==> src/rtl/stack_arb_pkg.sv <==
// Shared definitions for the stack arbiter: request op encoding and id width helper.
package stack_arb_pkg;

    localparam logic OP_PUSH = 1'b0;
    localparam logic OP_POP  = 1'b1;

    function automatic int id_width(input int n);
        return (n > 1) ? $clog2(n) : 1;
    endfunction

endpackage

==> src/rtl/stack_arbiter_rr_arbiter.sv <==
// Combinational round-robin picker: first eligible requester after last_winner, wrapping.
module rr_arbiter
    import stack_arb_pkg::*;
#(
    parameter  int NUM_REQ = 4,
    localparam int IDW     = id_width(NUM_REQ)
) (
    input  logic [NUM_REQ-1:0] eligible,
    input  logic [IDW-1:0]     last_winner,
    output logic [NUM_REQ-1:0] winner,
    output logic [IDW-1:0]     winner_idx,
    output logic               any
);

    int             idx;
    logic [IDW-1:0] idx_w;

    always_comb begin
        winner     = '0;
        winner_idx = '0;
        any        = 1'b0;
        idx        = 0;
        idx_w      = '0;
        for (int k = 1; k <= NUM_REQ; k++) begin
            idx = int'(last_winner) + k;
            if (idx >= NUM_REQ) begin
                idx = idx - NUM_REQ;
            end
            idx_w = IDW'(idx);
            if (!any && eligible[idx_w]) begin
                any        = 1'b1;
                winner_idx = idx_w;
            end
        end
        if (any) begin
            winner[winner_idx] = 1'b1;
        end
    end

endmodule

==> src/rtl/stack_arbiter.sv <==
// Round-robin front end for a shared stack: guards occupancy, drives stack controls,
// and returns popped words to their requesters two cycles after arbitration.
module stack_arbiter
    import stack_arb_pkg::*;
#(
    parameter int NUM_REQ     = 4,
    parameter int STACK_WIDTH = 18,
    parameter int STACK_SIZE  = 4
) (
    input  logic                            clk,
    input  logic                            reset,
    input  logic                            flush,
    input  logic [NUM_REQ-1:0]              req_valid,
    input  logic [NUM_REQ-1:0]              req_op,
    input  logic [NUM_REQ*STACK_WIDTH-1:0]  req_data,
    output logic [NUM_REQ-1:0]              gnt,
    output logic                            gnt_err,
    output logic                            rsp_valid,
    output logic [id_width(NUM_REQ)-1:0]    rsp_id,
    output logic [STACK_WIDTH-1:0]          rsp_data,
    output logic [STACK_SIZE:0]             count,
    output logic                            full,
    output logic                            empty,
    output logic                            stk_push,
    output logic                            stk_pop,
    output logic                            stk_reset,
    output logic [STACK_WIDTH-1:0]          stk_din,
    input  logic [STACK_WIDTH-1:0]          stk_dout
);

    localparam int IDW = id_width(NUM_REQ);
    localparam logic [STACK_SIZE:0] DEPTH_C = {1'b1, {STACK_SIZE{1'b0}}};
    localparam logic [IDW-1:0]      LAST_RST = IDW'(NUM_REQ - 1);

    logic [STACK_WIDTH-1:0] req_word [NUM_REQ];

    for (genvar gi = 0; gi < NUM_REQ; gi++) begin : g_unpack
        assign req_word[gi] = req_data[gi*STACK_WIDTH +: STACK_WIDTH];
    end

    logic [NUM_REQ-1:0]     gnt_q, gnt_d;
    logic                   gnt_err_q, gnt_err_d;
    logic                   stk_push_q, stk_push_d;
    logic                   stk_pop_q, stk_pop_d;
    logic                   stk_reset_q, stk_reset_d;
    logic [STACK_WIDTH-1:0] stk_din_q, stk_din_d;
    logic [STACK_SIZE:0]    count_q, count_d;
    logic [IDW-1:0]         last_q, last_d;
    logic [IDW-1:0]         pop_id_q, pop_id_d;
    logic                   pend_valid_q, pend_valid_d;
    logic [IDW-1:0]         pend_id_q, pend_id_d;

    logic [NUM_REQ-1:0]     eligible;
    logic [NUM_REQ-1:0]     win_oh;
    logic [IDW-1:0]         win_idx;
    logic                   win_any;
    logic                   win_op;
    logic [STACK_WIDTH-1:0] win_data;

    // A request still held during its own grant cycle must not win again.
    assign eligible = req_valid & ~gnt_q;

    rr_arbiter #(
        .NUM_REQ (NUM_REQ)
    ) u_rr (
        .eligible    (eligible),
        .last_winner (last_q),
        .winner      (win_oh),
        .winner_idx  (win_idx),
        .any         (win_any)
    );

    assign win_op   = req_op[win_idx];
    assign win_data = req_word[win_idx];

    assign full  = (count_q == DEPTH_C);
    assign empty = (count_q == '0);

    always_comb begin
        gnt_d        = '0;
        gnt_err_d    = 1'b0;
        stk_push_d   = 1'b0;
        stk_pop_d    = 1'b0;
        stk_reset_d  = flush;
        stk_din_d    = stk_din_q;
        count_d      = count_q;
        last_d       = last_q;
        pop_id_d     = pop_id_q;
        pend_valid_d = stk_pop_q;
        pend_id_d    = pop_id_q;
        if (flush) begin
            count_d      = '0;
            last_d       = LAST_RST;
            pend_valid_d = 1'b0;
        end else if (win_any) begin
            gnt_d  = win_oh;
            last_d = win_idx;
            if (win_op == OP_PUSH) begin
                if (full) begin
                    gnt_err_d = 1'b1;
                end else begin
                    stk_push_d = 1'b1;
                    stk_din_d  = win_data;
                    count_d    = count_q + 1'b1;
                end
            end else begin
                if (empty) begin
                    gnt_err_d = 1'b1;
                end else begin
                    stk_pop_d = 1'b1;
                    pop_id_d  = win_idx;
                    count_d   = count_q - 1'b1;
                end
            end
        end
    end

    always_ff @(posedge clk or posedge reset) begin
        if (reset) begin
            gnt_q        <= '0;
            gnt_err_q    <= 1'b0;
            stk_push_q   <= 1'b0;
            stk_pop_q    <= 1'b0;
            stk_reset_q  <= 1'b1;
            stk_din_q    <= '0;
            count_q      <= '0;
            last_q       <= LAST_RST;
            pop_id_q     <= '0;
            pend_valid_q <= 1'b0;
            pend_id_q    <= '0;
        end else begin
            gnt_q        <= gnt_d;
            gnt_err_q    <= gnt_err_d;
            stk_push_q   <= stk_push_d;
            stk_pop_q    <= stk_pop_d;
            stk_reset_q  <= stk_reset_d;
            stk_din_q    <= stk_din_d;
            count_q      <= count_d;
            last_q       <= last_d;
            pop_id_q     <= pop_id_d;
            pend_valid_q <= pend_valid_d;
            pend_id_q    <= pend_id_d;
        end
    end

    assign gnt       = gnt_q;
    assign gnt_err   = gnt_err_q;
    assign stk_push  = stk_push_q;
    assign stk_pop   = stk_pop_q;
    assign stk_reset = stk_reset_q;
    assign stk_din   = stk_din_q;
    assign count     = count_q;
    assign rsp_valid = pend_valid_q;
    assign rsp_id    = pend_id_q;
    // The stack's registered output is only meaningful in the response cycle.
    assign rsp_data  = pend_valid_q ? stk_dout : '0;

endmodule

==> config.mk <==
export PLATFORM = ihp-sg13g2
export DESIGN_NAME = stack_arbiter
export DESIGN_NICKNAME = d
export VERILOG_FILES = /design/src/rtl/stack_arb_pkg.sv /design/src/rtl/stack_arbiter_rr_arbiter.sv /design/src/rtl/stack_arbiter.sv
export SDC_FILE = /design/constraint.sdc
export NUM_CORES = 1
export LEC_CHECK = 0
export ABC_AREA = 1
export BUFFER_PORTS_ARGS = -buffer_cell sg13g2_buf_4
export CORE_MARGIN = 22
export CORE_UTILIZATION = 35
export CTS_CLUSTER_DIAMETER = 80
export DETAILED_ROUTE_END_ITERATION = 10
export PLACE_DENSITY_LB_ADDON = 0.25
export SETUP_SLACK_MARGIN = 0.3
export SLEW_MARGIN = 40
export SYNTH_ARGS = -nofsm -noshare
export SYNTH_HDL_FRONTEND = slang
export SYNTH_SLANG_ARGS = --single-unit
==> constraint.sdc <==
create_clock -name clk -period 1.7 [get_ports clk]
set_clock_uncertainty 0.1 [all_clocks]
set_input_delay 0.085 -clock clk [delete_from_list [all_inputs] [get_ports clk]]
set_output_delay 0.085 -clock clk [all_outputs]
set_load 0.1 [all_outputs]
======== Word-level counts from Yosys, hierarchy flattened ========
Index checks and enable logic that the tools add are counted.
word-level totals
  memory bits (read-only) ................. 0
  memories kept ........................... 0
  flip-flop bits (word level) ............. 38
  input port bits ......................... 101
  bits in latches ......................... 0
  logic and storage cells ................. 105
  output and inout port bits .............. 54
  memory bits (writable) .................. 0
cells by class
  shift operators ......................... 0
  add/sub/neg operators ................... 10
  bitwise operators ....................... 7
  reductions and logical operators ........ 12
  eq/ne operators ......................... 3
  divide/modulo/power cells ............... 0
  multiplexer cells ....................... 51
  magnitude comparators ................... 11
  multiply operators ...................... 0
operators with widths
  operator               number
  $mux W18               3
  $bmux W18 S2           1
  $mux W5                5
  $mux W1                24
  $mux W2                10
  $lt A2 B3 Y1 const B   5
  $ge A3 B3 Y1 const B   4
  $bmux W1 S2            5
  $mux W4                2
  $reduce_and A4 Y1      2
  $sub A2 B1 Y2 const B  4
  $add A2 B2 Y3 const B  2
  $add A5 B1 Y5 const B  1
  $eq A5 B5 Y1 const B   1
  $logic_not A5 Y1       1
  $sub A5 B1 Y5 const B  1
  $add A2 B3 Y4 const B  1
  $and A4 B4 Y4          1
  $ge A4 B3 Y1 const B   1
  $logic_and A1 B1 Y1    4
  $not A1 Y1             4
  $not A4 Y4             1
  $add A2 B1 Y3 const B  1
  $logic_not A1 Y1       3
  other kinds (7)        7

======== Depth between registers and ports, before layout ========
Gate-level depths: netlist of run 1.
  depth in word-level cells ............... 21
  gate-level depth with buffers ........... 20
  gate-level depth less buffers ........... 20

======== Hierarchy ========
From an unflattened synthesis of run 1, not the netlist that was laid out.
second synthesis, totals
  cell total of the unflattened synthesis .. 367
  area total of the unflattened synthesis .. 4800.9 um^2
by module, submodules not included
  module         area each (um^2)  sequential area each (um^2)  instances  cells an instance
  stack_arbiter  4262.0            1861.6                       1          310
  rr_arbiter     538.9             0.0                          1          57

======== Worst setup path after synthesis of run 1 ========
OpenSTA, ideal clock, no wires.
  path type ............................... register to register
  from .................................... register count_q[3], in the netlist count[3]
  to ...................................... register stk_din_q[1], in the netlist stk_din[1]
  cell stages (with the launch flop) ...... 10
  clock period less this slack ............ 2.172 ns
  data arrival time ....................... 1.950 ns
  slack ................................... -0.472 ns
  data required time ...................... 1.478 ns
  cell sequence ........................... dfrbpq_1 -> nor4_1 -> inv_1 -> nor2_1 -> nand2b_2 -> nor2b_2 -> buf_4 -> buf_8 -> nor2_1 -> a21oi_1
on the way
  longest elaborated chain between the ends .. 3
RTL lines
  item                                RTL line              RTL
  start: declaration                  stack_arbiter.sv:47   logic [STACK_SIZE:0] count_q, count_d;
  start signal: assignment            stack_arbiter.sv:138  count_q <= count_d;
  $eq A5 B5 Y1                        stack_arbiter.sv:76   assign full = (count_q == DEPTH_C);
  net full                            stack_arbiter.sv:22   output logic full,
  $not A1 Y1 (no source line)         --
  $reduce_and A4 Y1 (no source line)  --
  end signal: assignment              stack_arbiter.sv:137  stk_din_q <= stk_din_d;
  end: declaration                    stack_arbiter.sv:46   logic [STACK_WIDTH-1:0] stk_din_q, stk_din_d;
The timed path passes the listed nets, and every way through them passes these cells.
A chain may end at the register's enable or synchronous reset.

======== Worst setup path in the final report of run 1 ========
  from .................................... register last_q[0]
  to ...................................... register count_q[3], in the netlist count[3]
on the way
  longest elaborated chain between the ends .. 20
  elaborated cells on any way between the ends .. 47
RTL lines
  item                                           RTL line                                                        RTL
  start: declaration                             stack_arbiter.sv:48                                             logic [IDW-1:0] last_q, last_d;
  start signal: assignment                       stack_arbiter.sv:139                                            last_q <= last_d;
  $add A2 B1 Y3                                  stack_arbiter_rr_arbiter.sv:25                                  idx = int'(last_winner) + k;
  $ge A3 B3 Y1 or $sub A2 B1 Y2 (tied branches)  stack_arbiter_rr_arbiter.sv:26, stack_arbiter_rr_arbiter.sv:27
  $mux W2                                        stack_arbiter_rr_arbiter.sv:26                                  if (idx >= NUM_REQ) begin
  $bmux W1 S2                                    stack_arbiter_rr_arbiter.sv:30                                  if (!any && eligible[idx_w]) begin
  $mux W1 (implied by the code)                  stack_arbiter_rr_arbiter.sv:30
  $mux W1                                        stack_arbiter_rr_arbiter.sv:30
  $logic_not A1 Y1                               stack_arbiter_rr_arbiter.sv:30
  $logic_and A1 B1 Y1                            stack_arbiter_rr_arbiter.sv:30
  (+4 left out)                                  --
  $logic_not A1 Y1                               stack_arbiter_rr_arbiter.sv:30
  $logic_and A1 B1 Y1                            stack_arbiter_rr_arbiter.sv:30
  $mux W2                                        stack_arbiter_rr_arbiter.sv:30
  $bmux W1 S2                                    stack_arbiter.sv:73                                             assign win_op = req_op[win_idx];
  $mux W1 (implied by the code)                  stack_arbiter.sv:73
  $mux W5                                        stack_arbiter.sv:98                                             if (win_op == OP_PUSH) begin
  $mux W5                                        stack_arbiter.sv:95                                             end else if (win_any) begin
  $mux W5                                        stack_arbiter.sv:91                                             if (flush) begin
Parallel ways exist; a longest one is shown, timed or not. The select of a mux whose other input is x is not followed.

==> results of run 1 <==
==> routing by layer <==
| metal | track usage (%) | part of all wire, % | vias up |
|---|---|---|---|
| Metal5 | 0 | 0 | - |
| Metal4 | 0 | 0.45 | 0 |
| Metal3 | 15.2 | 57 | 12 |
| Metal2 | 15.2 | 43 | 1225 |
| Metal1 | - | - | 1506 |
==> cell families (layout without fill, tap and decap cells) <==
group	after synthesis	after routing
AO/OA/AOI/OAI	65	65
XOR/XNOR	4	4
buffers and inverters	52	279
flip-flops	38	38
AND/OR/NAND/NOR	151	151
==> cell usage after synthesis, types with 3 or more instances <==
cell	instances	share of area, %
buf_8	3	1.7
nor2_2	5	1.3
nor2b_2	3	0.91
a21oi_1	21	4.5
dfrbpq_1	38	44
inv_1	41	5.3
buf_1	6	1.0
and2_1	19	4.1
nand3_1	21	4.5
a22oi_1	36	9.3
nand2_1	56	9.7
nor2b_1	3	0.65
nand2b_1	3	0.65
nand2_2	4	1.0
o21ai_1	7	1.5
nor2_1	31	5.4
==> final timing paths <==
path	endpoint	slack, ns
setup / recovery	count[3]	-0.17
hold / removal	stk_din[17]	0.05
setup reg to reg	count[3]	-0.17
hold reg to reg	rsp_id[1]	0.11
max in group asynchronous	count[0]	0.96
min in group asynchronous	stk_din[7]	0.11
==> final cells by class <==
class,instances,share of cell area [%]
Inverter,42,3.27
Clock inverter,2,0.147
Sequential cell,38,25.3
Timing Repair Buffer,222,40.4
Multi-Input combinational cell,220,28.8
Clock buffer,13,2.15
==> power by group <==
part | internal (mW) | switching [mW] | total (mW)
combinational | 2.32 | 3.35 | 5.67
sequential | 1.82 | 0.179 | 2.00
clock | 0.224 | 0.204 | 0.428
total | 4.37 | 3.73 | 8.10
==> layout by cell type, fill, tap and decap left out, drive strengths merged <==
| cell | netlist | routed |
|---|---|---|
| nand3b | 1 | 1 |
| xnor2 | 2 | 2 |
| inv | 42 | 44 |
| o21ai | 7 | 7 |
| nand3 | 21 | 21 |
| nor2b | 6 | 6 |
| nor3 | 2 | 2 |
| dfrbpq | 38 | 38 |
| a21oi | 22 | 22 |
| nor2 | 36 | 36 |
| nand4 | 1 | 1 |
| nand2 | 60 | 60 |
| buf | 10 | 234 |
| nor4 | 1 | 1 |
| a22oi | 36 | 36 |
| and2 | 19 | 19 |
| nand2b | 4 | 4 |
| xor2 | 2 | 2 |
| dlygate4sd3 | 0 | 1 |
==> worst min-delay path: cells and delay by family <==
family                 cells  cell delay [ns]
AOI/OAI and AO/OA          2             0.11
buffers and inverters      1             0.06
and+or+nand+nor            1             0.09
==> stage by stage <==
stage               cell area (um2)  util (%)  TNS, ns  hold slack, ns
finish                         7420      64.4    -3.58          0.0526
CTS                            7310      63.4    -1.51          0.0424
detailed placement             6940      60.1    -3.21           0.102
floorplan                      4370         -    -2.92          0.0378
global route                   7420      64.4    -7.82          0.0412
global placement               6940      60.1    -1.60          0.0997
==> sequential cells by signal, indices dropped and copies added (netlist names) <==
register   cells
stk_din       18
last_q         2
stk_reset      1
gnt            4
stk_push       1
gnt_err        1
rsp_id         2
pend_id_d      2
count          5
rsp_valid      1
stk_pop        1
==> what timing repair did <==
| action | in CTS | in global routing |
|---|---|---|
| endpoints found under the setup margin | 29 | 33 |
| gates resized for setup | 25 | 15 |
| hold buffers | 1 | 0 |
| pin swaps | 11 | 9 |
| endpoints found under the hold margin | 5 | 0 |
| setup buffers | 4 | 6 |
==> results by group, run 1 <==
Status
  – Status: complete, but fails checks
  – Failing checks: negative setup slack

Place
  – Pre-CTS WS: -0.164 ns
  – DP HPWL: 11500 um
  – DP Cell Count: 511
  – RePlAce Congestion: 0.632
  – Buffers on Ports: 154

Clocking
  – TritonCTS buffer count: 9
  – CTS tree: done
  – CTS Buffer Depth: 2
  – Clk slew on worst S/H paths: 0.04 ns
  – Clock Sink Count: 38
  – Skew-Pair Late Insertion Delay: 0.23 ns
  – Clock Tree Root: buf_4
  – CTS H-tree depth: 3

Floorplanning
  – Starting Density: 36.4%
  – Well Taps: 0
  – Chip Height: 153 um
  – Die width: 153 um
  – Row cnt: 28
  – Boundary Pins: 155
  – Die ar.: 23600 um2
  – Core ar.: 11500 um2

Layout
  – # fillers: 616
  – Non-Filler Instances: 537
  – Layout Nets: 634
  – Area occupied by multi-input gates: 2140 um2
  – Number of diodes: 0
  – Register area: 1880 um2
  – Proportion of layout cells with a drive suffix above 1: 47.5%
  – Layout area overhead: 77.0%

STA
  – FMAX: 535 MHz
  – Final Hold Viols: 0
  – Rel. slew slack: 92.1%
  – Slew @ Worst Pin: 0.197 ns
  – Setup violations, final: 28
  – Post-route minimum period: 1.87 ns
  – RSZ-0062 raised after global routing: yes
  – Max-fanout violation count: 0
  – Worst setup margin: -0.171 ns
  – Final Max Tran Viols: 0
  – Fin crit share: 110%

Synth
  – Yosys warning count: 1
  – Number of library cell types mapped by synthesis: 26
  – Sequential fraction of the synthesis area: 44.4%
  – Post-synthesis mux area share: 0%
  – Simple-Gate Fraction of Synth Area: 29.9%
  – Compound-gate portion of the synthesized area: 15.7%
  – Main synth FF type: dfrbpq_1
  – Post-synthesis xor/xnor area fraction: 1.38%
  – Synthesized flop and latch total: 38
  – Synthesized cell area: 4190 um2
  – Post-Syn Instances: 310
  – Combinational family with the most area after synthesis: simple AND/OR/NAND/NOR gates
  – Mean post-synth cell area: 13.5 um2
  – Syn nets: 411

Routing
  – Detailed Route WL: 13300 um
  – Wire per inst: 24.8 um
  – Metal2 wire length: 5710 um
  – Metal3 WL post-DR: 7540 um
  – Vias: 2743
  – ANT nets after route: 0
  – DR vias/cell: 5.11
  – Metal4 wire len: 60 um
  – DRT iter0 DRCs: 105
  – DRC Markers: 0
  – Drt first pass iters: 4

Min path
  – Hold Path Depth: 4
  – Hold Crit Start: req_data[17]
  – Worst hold path class: in2reg

Global routing
  – GRT Util Overall: 7.62%
  – Vias in the first global route: 2870
  – Total grt overflow: 0
  – First-pass GRT wire length: 19500 um
  – Largest net degree at the start of global routing: 9
  – Initial antenna violation count: 0

Critical path
  – Largest delay contributor family on the critical path: simple AND/OR/NAND/NOR gates
  – Stages on the worst setup path: 18
  – Crit path max fanout: 8
  – Kind of critical path: reg2reg
  – Worst flop-to-flop path startpoint: last_q[0]
  – Worst EP required: 1.71 ns
  – R2R depth: 18
  – Crit path buf inv count: 3
  – Setup crit start: last_q[0]
  – Type of origin of the critical path: flop
  – Crit path largest cell delay: 0.23 ns
  – Crit-path cells: buf_1 -> xor2_1 -> nand2b_2 -> nand2_1 -> nor2_2 -> nor2b_2 -> buf_1 -> a21oi_1 -> nand3_1 -> nand2_1 -> nor2_2 -> buf_8 -> nor2_2 -> nor2_2 -> nand2_1 -> and2_2 -> nand3_1 -> nand2_1
  – Crit path capture type: flop
  – Worst EP arrival: 1.88 ns
  – Slowest stage cell on the critical path: dfrbpq_2

Pwr
  – PD cells: 1090 nW/um2
  – Leakage: 325 nW
  – Power, Total: 8.10 mW
  – Worst VDD drop: 0.0229 V

Job
  – Maxcap violations: 0
No activity file was read; power rests on OpenSTA's default activity.
==> run 2: changes to the inputs <==
--- a/config.mk
+++ b/config.mk
@@ -6,11 +6,12 @@
 export NUM_CORES = 1
 export LEC_CHECK = 0
 export ABC_AREA = 1
-export BUFFER_PORTS_ARGS = -buffer_cell sg13g2_buf_4
 export CORE_MARGIN = 22
 export CORE_UTILIZATION = 35
-export CTS_CLUSTER_DIAMETER = 80
+export CTS_CLUSTER_DIAMETER = 100
 export DETAILED_ROUTE_END_ITERATION = 10
+export DONT_BUFFER_PORTS = 1
+export MAX_ROUTING_LAYER = Metal4
 export PLACE_DENSITY_LB_ADDON = 0.25
 export SETUP_SLACK_MARGIN = 0.3
 export SLEW_MARGIN = 40
==> results by group, run 2 (same netlist as run 1, synthesis figures left out) <==
Clocking
  – Clock Tree Root: buf_4
  – CTS H-tree depth: 3 (unchanged)
  – CTS tree: done
  – Clk slew on worst S/H paths: 0.04 ns (about the same)
  – TritonCTS buffer count: 9 (unchanged)
  – Clock Sink Count: 38 (unchanged)
  – Skew-Pair Late Insertion Delay: 0.23 ns (about the same)
  – CTS Buffer Depth: 2 (unchanged)

Critical path
  – R2R depth: 17 (-1)
  – Crit path max fanout: 8 (unchanged)
  – Type of origin of the critical path: flop
  – Kind of critical path: reg2reg
  – FF-to-FF setup slack: -0.14 ns (+0.03 ns)
  – Crit path capture type: flop
  – Worst EP arrival: 1.85 ns (-0.03 ns)
  – R2r endpoint: count[4]
  – Setup crit start: last_q[0]
  – Worst Setup EP: count[4]
  – Worst flop-to-flop path startpoint: last_q[0]
  – Worst EP required: 1.71 ns (about the same)

Job
  – Maxcap violations: 0 (unchanged)

Global routing
  – Vias in the first global route: 2730 (-4.9%)
  – Total grt overflow: 0 (unchanged)
  – Largest net degree at the start of global routing: 9 (unchanged)
  – Initial antenna violation count: 0 (unchanged)
  – First-pass GRT wire length: 19600 um (+0.30%)
  – GRT Util Overall: 10.8% (+3.1 points)

Layout
  – Layout Nets: 580 (-8.5%)
  – Finished Cell Area: 6580 um2 (-11%)
  – Number of flip-flops in the largest register: 18 (unchanged)
  – Most common cell after layout, fill and taps aside: buf_1
  – Register area: 1880 um2 (unchanged)
  – Non-Filler Instances: 483 (-10%)
  – Layout area overhead: 57.0%
  – Number of diodes: 0 (unchanged)
  – Most frequent cells in the layout: buf_1, dlygate4sd3_1, nand2_1
  – # fillers: 616 (unchanged)
  – Proportion of layout cells with a drive suffix above 1: 27.7% (-20 points)
  – Final Core Density: 57.1% (-7.3 points)
  – Area occupied by multi-input gates: 2200 um2 (+3.1%)

STA
  – Final TNS setup: -3.14 ns (+0.431 ns)
  – Post-route minimum period: 1.84 ns (-0.0260 ns)
  – RSZ-0062 raised after global routing: yes
  – Max-fanout violation count: 0 (unchanged)
  – Slew @ Worst Pin: 0.514 ns (+0.317 ns)
  – Final Max Tran Viols: 0 (unchanged)
  – Setup violations, final: 27 (-3.6%)
  – Worst setup margin: -0.145 ns (+0.0260 ns)
  – Rel. slew slack: 79.5% (-13 points)
  – Fin crit share: 109% (-1.5 points)
  – FMAX: 542 MHz (+1.4%)
  – Final Hold Viols: 0 (unchanged)

Pwr
  – Leakage: 370 nW (+14%)
  – Switching power: 3.85 mW (+3.3%)
  – P_int: 4.25 mW (-2.8%)
  – Gate power share: 68.8% (-1.2 points)
  – Sequential Power Share: 25.9% (+1.2 points)
  – Worst VDD drop: 0.0222 V (-3.3%)
  – Power, Total: 8.10 mW (about the same)
  – PD cells: 1230 nW/um2 (+13%)
  – Clock power frac: 5.3% (about the same)
  – Net Sw Frac: 47.6% (+1.5 points)

Place
  – RePlAce Congestion: 0.835 (+32%)
  – Area post-placement: 5120 um2 (-26%)
  – DP HPWL: 10100 um (-12%)
  – Buffers on Ports: 0 (-100%)
  – DP Cell Count: 403 (-21%)

Floorplanning
  – Die width: 153 um (unchanged)
  – Well Taps: 0 (unchanged)
  – Chip Height: 153 um (unchanged)
  – Die ar.: 23600 um2 (unchanged)
  – Starting Density: 36.4% (unchanged)
  – Core ar.: 11500 um2 (unchanged)
  – Row cnt: 28 (unchanged)
  – Boundary Pins: 155 (unchanged)

Routing
  – DR vias/cell: 5.69 (+11%)
  – DRT iter0 DRCs: 116 (+10%)
  – Detailed Route WL: 14100 um (+5.6%)
  – DRC Markers: 0 (unchanged)
  – Drt first pass iters: 4 (unchanged)
  – ANT nets after route: 0 (unchanged)
  – Vias: 2750 (+0.26%)
  – Wire per inst: 29.1 um (+17%)

Status
  – Status: complete, but fails checks
  – Failing checks: negative setup slack

Min path
  – Worst hold path class: in2reg
==> run 2: cell types whose count changed in the layout (fill, tap and decap cells not counted), sizes merged <==
cell	change
buf	-107
dlygate4sd3	+53
==> run 2: critical path, stage by stage, from the launching register on <==
cell	delay [ns]
dfrbpq_2	0.22
inv_4	0.04
nand3_1	0.12
nand2_2	0.07
buf_1	0.08
nand4_1	0.15
buf_1	0.11
nor2b_2	0.09
nand3_1	0.05
nand2_1	0.07
nor2_2	0.09
buf_8	0.10
xnor2_1	0.09
nand3_1	0.12
nand2_2	0.06
nand2_2	0.05
nand2_2	0.03
nor2b_2	0.10
==> run 2: metrics by stage <==
stage | hold slack [ns] | setup slack, ns
final | 0.0118 | -0.145
after global routing | -0.00321 | -0.300
after CTS | -0.197 | -0.111
after detailed placement | 0.0432 | -0.189
after global placement | 0.0430 | -0.0917
after floorplan | 0.0378 | -0.173
==> run 2: worst min path at each step <==
stage,depth (start not counted),start,slack (ns),endpoint
3_5_place_dp,1,flush,0.04,rsp_valid
5_1_grt,3,req_data[66],-0.003,stk_din[12]
2_1_floorplan,1,flush,0.04,rsp_valid
4_1_cts,1,flush,-0.20,gnt[2]
6_report,3,req_data[29],0.01,stk_din[11]
3_3_place_gp,1,flush,0.04,rsp_valid
==> run 2: power groups by stage <==
stage / Clock [mW] / Combinational, mW / Sequential, mW
2_1_floorplan: 0 / 2.53 / 3.09
3_3_place_gp: 0 / 4.70 / 2.09
3_5_place_dp: 0 / 4.76 / 2.10
4_1_cts: 0.445 / 5.19 / 2.10
5_1_grt: 0.486 / 5.94 / 2.13
6_report: 0.429 / 5.57 / 2.10
==> run 2: what timing repair did <==
action	in CTS	in global routing
setup buffers	9	2
hold endpoints to repair	25	12
gates resized for setup	28	29
setup endpoints to repair	31	40
pin swaps	11	9
hold buffers	44	10
gates cloned	0	0
==> run 2: per-layer routing <==
layer | vias up | global-route usage (%) | share of wire [%] | wire length [um]
Metal2 | 1240 | 16.9 | 44 | 6140
Metal3 | 116 | 14.0 | 51 | 7210
Metal4 | 0 | 0.370 | 5.0 | 709
Metal5 | - | - | 0 | 0
Metal1 | 1394 | - | - | -
==> run 2: final cells by class <==
type / count / area share (%)
Inverter: 42 / 3.66
Clock buffer: 13 / 2.42
Sequential cell: 38 / 28.5
Timing Repair Buffer: 168 / 31.8
Clock inverter: 2 / 0.165
Multi-Input combinational cell: 220 / 33.5
